[src/rtl/uart_tx_frame_if.sv]
// Parallel-side bus of the UART transmitter: byte request, parity select and serial/status outputs.
interface uart_tx_frame_if #(
  parameter int DATA_WIDTH = 8
);
  logic [DATA_WIDTH-1:0] P_DATA;
  logic                  DATA_VALID;
  logic                  PAR_EN;
  logic                  PAR_TYP;
  logic                  TX_OUT;
  logic                  Busy;

  modport master (
    output P_DATA, DATA_VALID, PAR_EN, PAR_TYP,
    input  TX_OUT, Busy
  );

  modport slave (
    input  P_DATA, DATA_VALID, PAR_EN, PAR_TYP,
    output TX_OUT, Busy
  );
endinterface

[src/rtl/uart_tx_frame.sv]
// UART transmitter: start bit, LSB-first data, optional even/odd parity, one stop bit.
// One serial bit per clk; a new byte may be accepted in the stop cycle for gapless frames.
module uart_tx_frame #(
  parameter int DATA_WIDTH = 8
) (
  input  logic            clk,
  input  logic            rst,
  uart_tx_frame_if.slave  bus
);

  localparam int CW = (DATA_WIDTH > 1) ? $clog2(DATA_WIDTH) : 1;
  localparam logic [CW-1:0] LAST_BIT = CW'(DATA_WIDTH - 1);

  typedef enum logic [2:0] {
    IDLE   = 3'd0,
    START  = 3'd1,
    DATA   = 3'd2,
    PARITY = 3'd3,
    STOP   = 3'd4
  } state_t;

  state_t                state_q, state_d;
  logic [CW-1:0]         cnt_q, cnt_d;
  logic [DATA_WIDTH-1:0] data_q, data_d;
  logic                  par_en_q, par_en_d;
  logic                  par_typ_q, par_typ_d;
  logic                  tx_q, tx_d;
  logic                  busy_q, busy_d;

  logic                  accept;
  logic [CW-1:0]         cnt_inc;
  logic                  parity;

  // Outputs are computed for the state being entered, so they register on the same edge as the state.
  always_comb begin
    state_d   = state_q;
    cnt_d     = cnt_q;
    data_d    = data_q;
    par_en_d  = par_en_q;
    par_typ_d = par_typ_q;
    tx_d      = tx_q;
    busy_d    = busy_q;

    accept  = bus.DATA_VALID && ((state_q == IDLE) || (state_q == STOP));
    cnt_inc = cnt_q + 1'b1;
    parity  = par_typ_q ? ~^data_q : ^data_q;

    if (accept) begin
      data_d    = bus.P_DATA;
      par_en_d  = bus.PAR_EN;
      par_typ_d = bus.PAR_TYP;
    end

    case (state_q)
      IDLE, STOP: begin
        if (accept) begin
          state_d = START;
          tx_d    = 1'b0;
          busy_d  = 1'b1;
        end else begin
          state_d = IDLE;
          tx_d    = 1'b1;
          busy_d  = 1'b0;
        end
      end
      START: begin
        state_d = DATA;
        cnt_d   = '0;
        tx_d    = data_q[0];
        busy_d  = 1'b1;
      end
      DATA: begin
        busy_d = 1'b1;
        if (cnt_q == LAST_BIT) begin
          cnt_d = '0;
          if (par_en_q) begin
            state_d = PARITY;
            tx_d    = parity;
          end else begin
            state_d = STOP;
            tx_d    = 1'b1;
          end
        end else begin
          cnt_d = cnt_inc;
          tx_d  = data_q[cnt_inc];
        end
      end
      PARITY: begin
        state_d = STOP;
        tx_d    = 1'b1;
        busy_d  = 1'b1;
      end
      default: begin
        state_d = IDLE;
        cnt_d   = '0;
        tx_d    = 1'b1;
        busy_d  = 1'b0;
      end
    endcase
  end

  always_ff @(posedge clk) begin
    if (rst) begin
      state_q   <= IDLE;
      cnt_q     <= '0;
      data_q    <= '0;
      par_en_q  <= 1'b0;
      par_typ_q <= 1'b0;
      tx_q      <= 1'b1;
      busy_q    <= 1'b0;
    end else begin
      state_q   <= state_d;
      cnt_q     <= cnt_d;
      data_q    <= data_d;
      par_en_q  <= par_en_d;
      par_typ_q <= par_typ_d;
      tx_q      <= tx_d;
      busy_q    <= busy_d;
    end
  end

  assign bus.TX_OUT = tx_q;
  assign bus.Busy   = busy_q;

endmodule

[src/flat_wrapper.sv]
// flat-port wrapper written by rule: the top's interface ports become plain ports
module uart_tx_frame_flat 
#(
  parameter int DATA_WIDTH = 8
)
  (clk, rst, bus_P_DATA, bus_DATA_VALID, bus_PAR_EN, bus_PAR_TYP, bus_TX_OUT, bus_Busy);
  uart_tx_frame_if #(.DATA_WIDTH(DATA_WIDTH)) bus_i ();
  input  logic clk;
  input  logic rst;
  input wire logic [$bits(bus_i.P_DATA)-1:0] bus_P_DATA;
  input wire logic [$bits(bus_i.DATA_VALID)-1:0] bus_DATA_VALID;
  input wire logic [$bits(bus_i.PAR_EN)-1:0] bus_PAR_EN;
  input wire logic [$bits(bus_i.PAR_TYP)-1:0] bus_PAR_TYP;
  output wire logic [$bits(bus_i.TX_OUT)-1:0] bus_TX_OUT;
  output wire logic [$bits(bus_i.Busy)-1:0] bus_Busy;
  assign bus_i.P_DATA = bus_P_DATA;
  assign bus_i.DATA_VALID = bus_DATA_VALID;
  assign bus_i.PAR_EN = bus_PAR_EN;
  assign bus_i.PAR_TYP = bus_PAR_TYP;
  assign bus_TX_OUT = bus_i.TX_OUT;
  assign bus_Busy = bus_i.Busy;
  uart_tx_frame #(.DATA_WIDTH(DATA_WIDTH)) u_core (.clk(clk), .rst(rst), .bus(bus_i));
endmodule
[config.mk]
export PLATFORM = asap7
export DESIGN_NAME = uart_tx_frame_flat
export DESIGN_NICKNAME = d
export VERILOG_FILES = /design/src/rtl/uart_tx_frame_if.sv /design/src/rtl/uart_tx_frame.sv /design/src/flat_wrapper.sv
export SDC_FILE = /design/constraint.sdc
export NUM_CORES = 1
export LEC_CHECK = 0
export BUFFER_PORTS_ARGS = -buffer_cell BUFx2_ASAP7_75t_R
export CORE_MARGIN = 1
export CORE_UTILIZATION = 37
export CORNER = BC
export DETAILED_ROUTE_END_ITERATION = 8
export RECOVER_POWER = 50
export SYNTH_ARGS = -nofsm -noshare
export SYNTH_HDL_FRONTEND = slang
export SYNTH_SLANG_ARGS = --single-unit
[constraint.sdc]
# times in ps, capacitances in fF
create_clock -name clk -period 480 [get_ports clk]
set_input_delay 24 -clock clk [delete_from_list [all_inputs] [get_ports clk]]
set_output_delay 24 -clock clk [all_outputs]
set_load 2 [all_outputs]
# Yosys cells after proc, flatten, opt, wreduce, memory -nomap -nowiden

Cells that the tools add are included.

Add/subtract/negate cells: 1
$lt $le $gt $ge: 1
Equality and inequality tests: 6
Multiplexer cells: 15
Reduce and logical (&&, ||, !) cells: 8

Operators with widths:

| kind                                                                     | count |
|---|---|
| 3-bit one-hot mux with 4 select lines                                    | 1 |
| 3-bit 2-to-1 mux                                                         | 3 |
| 8-bit XNOR reduction                                                     | 1 |
| 8-bit parity                                                             | 1 |
| 1-bit 2-to-1 mux                                                         | 7 |
| 3-bit by 2-bit equality test with 1-bit output (second input constant)   | 2 |
| 3-bit equality test (second input constant)                              | 2 |
| 3-bit one-hot mux with 2 select lines                                    | 1 |
| 3-bit OR reduction                                                       | 2 |
| 3-bit by 4-bit < comparator with 1-bit output (second input constant)    | 1 |
| 3-bit by 1-bit adder with 3-bit output (second input constant)           | 1 |
| 1-bit binary-select mux with 3-bit select                                | 1 |
| 3-bit by 1-bit equality test with 1-bit output (second input constant)   | 1 |
| 3-bit zero test                                                          | 1 |
| 1-bit one-hot mux with 3 select lines                                    | 1 |
| 2-bit by 1-bit inequality test with 1-bit output (second input constant) | 1 |
| 1-bit one-hot mux with 2 select lines                                    | 1 |
| 2-bit OR reduction                                                       | 1 |
| 1-bit logical AND                                                        | 1 |
| 1-bit logical OR                                                         | 1 |

Register bits after elaboration: 18
Bits of input ports: 13
Output and inout port bits: 2
Logic and storage cells: 38

# Longest topological paths before layout

Gate-level depths: netlist (run 1).

Depth after elaboration: 5
Depth in mapped cells: 6
Depth with buffers taken out: 5

# Worst setup path before layout (run 1)

OpenSTA, ideal clock, no wires.

Path type: reg-to-reg
Start point: reg u_core.data_q[0]
End point: reg u_core.tx_q (netlist: u_core.bus.TX_OUT)
Setup time: 15.2 ps
Arrival time: 146.2 ps
Required time: 464.8 ps
Path slack: 318.6 ps
Cell stages (with the launch flop): 6
Clock period less this slack: 161.4 ps
Path through: DFFHQNx1 XNOR2x2 XNOR2x1 XOR2x2 OR4x1 AND3x2

Cells in the longest elaborated chain, start to end: 5

RTL lines:

| item                                                 | line                 | RTL |
|---|---|---|
| from (decl)                                          | uart_tx_frame.sv:24  | `logic [DATA_WIDTH-1:0] data_q, data_d;` |
| from (signal assigned)                               | uart_tx_frame.sv:114 | `data_q <= data_d;` |
| 8-bit parity or 8-bit XNOR reduction (tied branches) | uart_tx_frame.sv:46  | `parity = par_typ_q ? ~^data_q : ^data_q;` |
| 1-bit 2-to-1 mux                                     | uart_tx_frame.sv:46  |  |
| 1-bit 2-to-1 mux                                     | uart_tx_frame.sv:76  | `if (par_en_q) begin` |
| 1-bit 2-to-1 mux                                     | uart_tx_frame.sv:74  | `if (cnt_q == LAST_BIT) begin` |
| 1-bit one-hot mux with 3 select lines (*)            | uart_tx_frame.sv:54  | `case (state_q)` |
| to (signal assigned)                                 | uart_tx_frame.sv:117 | `tx_q <= tx_d;` |
| to (decl)                                            | uart_tx_frame.sv:27  | `logic tx_q, tx_d;` |

Mark *: on every way between the ends. The rest lies on a longest branch, timed or not. The select of a mux whose other input is x is not followed.
A chain may end at the register's enable or synchronous reset.

# Worst setup path after layout (run 1)

Start point: reg u_core.state_q[0]
End point: reg u_core.tx_q (netlist: u_core.bus.TX_OUT)

Cells in the longest elaborated chain, start to end: 5

RTL lines:

| item                                                   | line                                     | RTL |
|---|---|---|
| from (decl)                                            | uart_tx_frame.sv:22                      | `state_t state_q, state_d;` |
| from (signal assigned)                                 | uart_tx_frame.sv:112                     | `state_q <= state_d;` |
| 3-bit equality test or 3-bit zero test (tied branches) | uart_tx_frame.sv:44, uart_tx_frame.sv:54 |  |
| 1-bit logical OR                                       | uart_tx_frame.sv:44                      | `accept = bus.DATA_VALID && ((state_q == IDLE) \|\| (state_q == STOP));` |
| 1-bit logical AND                                      | uart_tx_frame.sv:44                      |  |
| 1-bit 2-to-1 mux                                       | uart_tx_frame.sv:56                      | `if (accept) begin` |
| 1-bit one-hot mux with 3 select lines (*)              | uart_tx_frame.sv:54                      |  |

Mark *: on every way between the ends. The rest lies on a longest branch, timed or not.

==> results_dict.tcl, run 1 <==
set metrics [dict create \
    layout-drive-gt1-share 0.3672 \
    port_buffers 14 \
    finalWeightedCongestion 0.4635 \
    nets 143 \
    drtPass1Iterations 2 \
    grt_pass1_vias 933 \
    fp.coreArea_um2 39.23 \
    finalSetupViolCount 0 \
    global_route.usage.total 0.04437 \
    worstMarginPinSlew_ps 77.38 \
    cts_made_buffers 3 \
    tns_ps 0 \
    cp_data_arrival_time_ps 233 \
    avgSynthCellArea_um2 0.1291 \
    path_buf_inv 0 \
    setup_ws_ps 273.3 \
    place_inst 170 \
    slew-limit-headroom 0.7582 \
    power_density_nw_per_um2 8457 \
    rows 23 \
    hold_buffers 1 \
    ys_types 28 \
    post_cts_resize_count 0 \
    grt_max_degree 23 \
    dieArea_um2 70.38 \
    cts_setup_buffers 0 \
    drc 0 \
    path_cells "NAND2x2, OR2x2, AO221x1, OR4x1, AND3x2" \
    placed_area_um2 16.71 \
    die_x_um 8.389 \
    clk_latency_ps 33 \
    diodes 0 \
    yosysSeqAreaShare 0.3475 \
    via_count 975 \
    netlist_area_um2 15.11 \
    routed_via_density 5.603 \
    cpPeakStageDelay_ps 61 \
    clockBufferDepth 2 \
    cp.required_ps 506 \
    die_h_um 8.389 \
    min_period_over_period 0.4306 \
    min_period_ps 206.7 \
    grt_overflow 0 \
    rsz0062_at_grt "no" \
    syn_inst 117 \
    dp.final_hpwl_um 175.4 \
    ys_ff_latch 18 \
    fillers 206 \
    crit_path_top_delay_cell "DFFHQNx1" \
    initial_utilization 0.3850 \
    path_max_fanout 22 \
    finalNonFillerCells 174 \
    cp-start-kind "flop" \
    grt_pass1_wl_um 385 \
    wl_um 228 \
    ant_nets 0 \
    syn_to_final_growth_pct 12.55 \
    root_buffer "BUFx2" \
    leakage_nw 10.14 \
    clock_skew_ps 2.227 \
    drv_slew 0 \
    worstHoldPathType "input pin to flop" \
    hold_violations 0 \
    worstSetupPathType "flop to flop" \
    design_area_um2 17.00 \
    max_clock_freq_ghz 4.838 \
    cts_tree "built" \
    outcome "finished, final reports clean" \
    syn-num-nets 130 \
    synth_warnings 1 \
    wl_per_cell_um 1.310 \
    cp_top_family "simple AND/OR/NAND/NOR gates" \
    path_clk_slew_ps 22 \
    cp-end-kind "flop" \
    pin_count 15 \
    drv_cap 0 \
    cts.sinks 18 \
    drtIter0Drc 60 \
    r2r_slack_ps 273 \
    dp_slack_ps 270.3 \
    ctsHtreeMaxLevel 1 \
    vdd_drop_max_v 0.001926 \
]
[layout by cell type (no fill, tap or decap), types with 2 or more instances in the layout]
cell type and instances:
OR3x1 4, OR4x1 3, AOI21x1 3, DFFHQNx1 18, AO21x1 6, OR2x2 4, XOR2x2 4, OAI21x1 2
AND3x1 6, NOR2x1 2, OA211x2 13, XNOR2x2 3, BUFx2 18, NAND2x1 17, INVx1 14, XNOR2x1 2
[metrics by stage]
step,power [mW],utilization,hold WS [ps]
floorplan,0.1170,-,18.73
global placement,0.1201,0.4259,35.36
finish,0.1438,0.4333,8.737
CTS,0.1447,0.4333,8.323
detailed placement,0.1202,0.4259,35.12
global route,0.1484,0.4333,7.222
[sequential cells by signal (all words and copies together) (netlist names)]
register,count
u_core.data_q,8
u_core.cnt_q,3
u_core.par_en_q,1
u_core.state_q,3
u_core.bus.TX_OUT,1
u_core.bus.Busy,1
u_core.par_typ_q,1
[synth_stat cells]
cell type | count | share of area
XNOR2x1 | 2 | 0.023
OR3x1 | 4 | 0.023
AO21x1 | 6 | 0.035
NAND3x1 | 1 | 0.011
XOR2x2 | 4 | 0.042
BUFx3 | 1 | 0.0058
XNOR2x2 | 3 | 0.032
OR4x1 | 3 | 0.020
NAND2x1 | 17 | 0.098
AND4x1 | 1 | 0.0068
AO32x1 | 1 | 0.0077
AND3x1 | 6 | 0.035
AO31x2 | 1 | 0.015
BUFx6f | 2 | 0.019
AOI21x1 | 3 | 0.023
BUFx4f | 2 | 0.015
AND3x2 | 1 | 0.0068
BUFx2 | 2 | 0.0097
OR2x2 | 4 | 0.023
INVx1 | 14 | 0.041
AO221x1 | 1 | 0.0097
OA211x2 | 13 | 0.10
OAI21x1 | 2 | 0.015
NAND2x2 | 1 | 0.0097
AND2x2 | 1 | 0.0058
OA21x2 | 1 | 0.0068
DFFHQNx1 | 18 | 0.35
NOR2x1 | 2 | 0.012
[power by group]
| part | switching (mW) | internal [mW] | total [mW] |
|---|---|---|---|
| Sequential | 0.00799 | 0.0641 | 0.0721 |
| Clock | 0.0171 | 0.00857 | 0.0257 |
| Combinational | 0.0185 | 0.0275 | 0.0460 |
| Total | 0.0436 | 0.100 | 0.144 |
[path summary, 6_finish.rpt]
path	startpoint	to	depth (start not counted)
setup / recovery	u_core.state_q[0]	u_core.bus.TX_OUT	5
hold / removal	bus_P_DATA[0]	u_core.data_q[0]	2
hold reg to reg	u_core.state_q[2]	u_core.state_q[1]	1
setup reg to reg	u_core.state_q[0]	u_core.bus.TX_OUT	5
[cell families after synthesis]
| family | Yosys count | share of synthesized area |
|---|---|---|
| buffers and inverters | 21 | 0.09073 |
| flip-flops | 18 | 0.3475 |
| XOR/XNOR | 9 | 0.09749 |
| AND/OR/NAND/NOR | 41 | 0.2510 |
| AO/OA/AOI/OAI | 28 | 0.2133 |
[final cells by class]
type / instances / area, um^2 / area share
multi-input combinational: 78 / 8.486 / 0.4991
sequential: 18 / 5.249 / 0.3087
tap: 46 / 1.341 / 0.07890
timing repair buffer: 15 / 1.094 / 0.06432
inverter: 14 / 0.6124 / 0.03602
clock buffer: 3 / 0.2187 / 0.01286
[routing by layer]
layer  routed length [um]  track usage  part of all wire
M3                    101      0.08201              0.44
M7                      0            0                 0
M2                     95      0.09438              0.42
M4                     19      0.01921             0.083
M6                      0            0                 0
M5                     12      0.02394             0.053
(Power assumes the default switching activity.)
==> run 2, diff against run 1 <==
==> constraint.sdc (replaced) <==
# times in ps, capacitances in fF
create_clock -name clk -period 220 [get_ports clk]
set_input_delay 11 -clock clk [delete_from_list [all_inputs] [get_ports clk]]
set_output_delay 11 -clock clk [all_outputs]
set_load 2 [all_outputs]
==> run 2 against run 1 <==
Against the previous run: sequential power grew 120%; non-clock buffer count increased by 12; count of clock-buffer cells in the layout unchanged; power increased by 120%; clock skew down 0.53 ps; core utilization is 2.2 points higher; critical path type unchanged; critical endpoint is now u_core.data_q[1]; largest power group unchanged; highest routed layer unchanged.
==> results_dict.tcl, run 2 (synthesis results as in run 1) <==
set metrics [dict create \
    outcome "finished, final reports clean" \
    grt_pass1_wl_um 412 \
    hold_violations 0 \
    pin_count 15 \
    clk_latency_ps 33 \
    routed_via_density 5.672 \
    ant_nets 0 \
    min_period_over_period 0.8425 \
    global_route.usage.total 0.04670 \
    largest_register_ffs 8 \
    clockBufferDepth 2 \
    min_period_ps 185.3 \
    wl_per_cell_um 1.269 \
    drc 0 \
    switching_share 0.3034 \
    drv_cap 0 \
    grt_max_degree 22 \
    finalSetupViolCount 0 \
    die_h_um 8.389 \
    finalWeightedCongestion 0.4648 \
    cp-end-kind "flop" \
    leakage_nw 10.67 \
    root_buffer "BUFx2" \
    fp.coreArea_um2 39.23 \
    vdd_drop_max_v 0.004025 \
    final_common_cell "BUFx2" \
    rsz0062_at_grt "no" \
    cts_setup_buffers 0 \
    slew-limit-headroom 0.7546 \
    cts.sinks 18 \
    internal_power_uw 222.5 \
    port_buffers 14 \
    largest_register "u_core.data_q" \
    worstMarginPinSlew_ps 78.54 \
    p_comb_frac 0.332 \
    tns_ps 0 \
    power_density_nw_per_um2 17870 \
    clock_skew_ps 1.695 \
    cp.required_ps 246 \
    grt_overflow 0 \
    rows 23 \
    worstSetupPathType "flop to flop" \
    die_x_um 8.389 \
    layout-drive-gt1-share 0.4214 \
    grt_pass1_vias 1031 \
    ctsHtreeMaxLevel 1 \
    drtPass1Iterations 3 \
    cp-start-kind "flop" \
    max_clock_freq_ghz 5.395 \
    cts_tree "built" \
    cts_made_buffers 3 \
    wl_um 236 \
    fillers 205 \
    layout_common_cells "BUFx2 (30), DFFHQNx1 (18), NAND2x1 (17)" \
    whs_ps 6.830 \
    setup_ws_ps 34.65 \
    pwr-share-seq 0.492 \
    via_count 1055 \
    clockPowerShare 0.175 \
    initial_utilization 0.3850 \
    dieArea_um2 70.38 \
    diodes 0 \
    drtIter0Drc 43 \
    syn_to_final_growth_pct 18.34 \
    p_sw_uw 96.91 \
    cp_data_arrival_time_ps 211 \
    reg_top3 "u_core.data_q: 8 flops, u_core.cnt_q: 3 flops, u_core.state_q: 3 flops" \
    path_max_fanout 21 \
    worstHoldPathType "input pin to flop" \
    nets 155 \
    dp.final_hpwl_um 178.2 \
    path_clk_slew_ps 22 \
    drv_slew 0 \
    dp_slack_ps 45.29 \
]
[run 2: what timing repair did]
action                     CTS  global route
hold endpoints to repair    12             0
setup endpoints to repair    0             0
hold buffers                12             0
resized for setup            0             0
[run 2: through the flow]
stage	utilization	instances	cell area [um^2]	total power, mW
2_1_floorplan	-	117	15.10	0.2552
3_3_place_gp	0.4281	171	16.80	0.2630
3_5_place_dp	0.4281	171	16.80	0.2636
4_1_cts	0.4560	186	17.89	0.3217
5_1_grt	0.4556	186	17.88	0.3306
6_report	0.4556	186	17.88	0.3194
[run 2: layer usage]
layer / share of wire / wire length (um) / global-route usage
M2: 0.42 / 99 / 0.1037
M5: 0.030 / 7 / 0.01827
M7: 0 / 0 / 0
M6: 0 / 0 / 0
M4: 0.081 / 19 / 0.01921
M3: 0.46 / 109 / 0.08854
[run 2: critical path: stages, from the launching register on]
cell,delay (ps)
DFFHQNx1,62
NAND2x2,23
OR2x2,18
BUFx2,34
OA211x2,31
[run 2: power by group through the flow]
stage / logic, mW / clock network (mW) / registers, mW
after floorplan: 0.101 / 0 / 0.155
after global placement: 0.101 / 0 / 0.162
after detailed placement: 0.101 / 0 / 0.162
after CTS: 0.107 / 0.0578 / 0.157
after global routing: 0.111 / 0.0610 / 0.158
final: 0.106 / 0.0560 / 0.157
[run 2: worst paths after layout]
check,from,to,slack (ps),cells past startpoint
worst max-delay path,u_core.state_q[0],u_core.data_q[1],35,4
worst min register to register,u_core.state_q[2],u_core.state_q[1],52,1
worst max register to register,u_core.state_q[0],u_core.data_q[1],35,4
worst min-delay path,bus_DATA_VALID,u_core.state_q[0],7,3
[run 2: final cells by class]
cell class                 instances  area, um^2  area share
clock buffer                       3      0.2187     0.01223
tap                               46       1.341     0.07504
sequential                        18       5.249      0.2936
multi-input combinational         78       8.486      0.4747
timing repair buffer              27       1.968      0.1101
inverter                          14      0.6124     0.03426
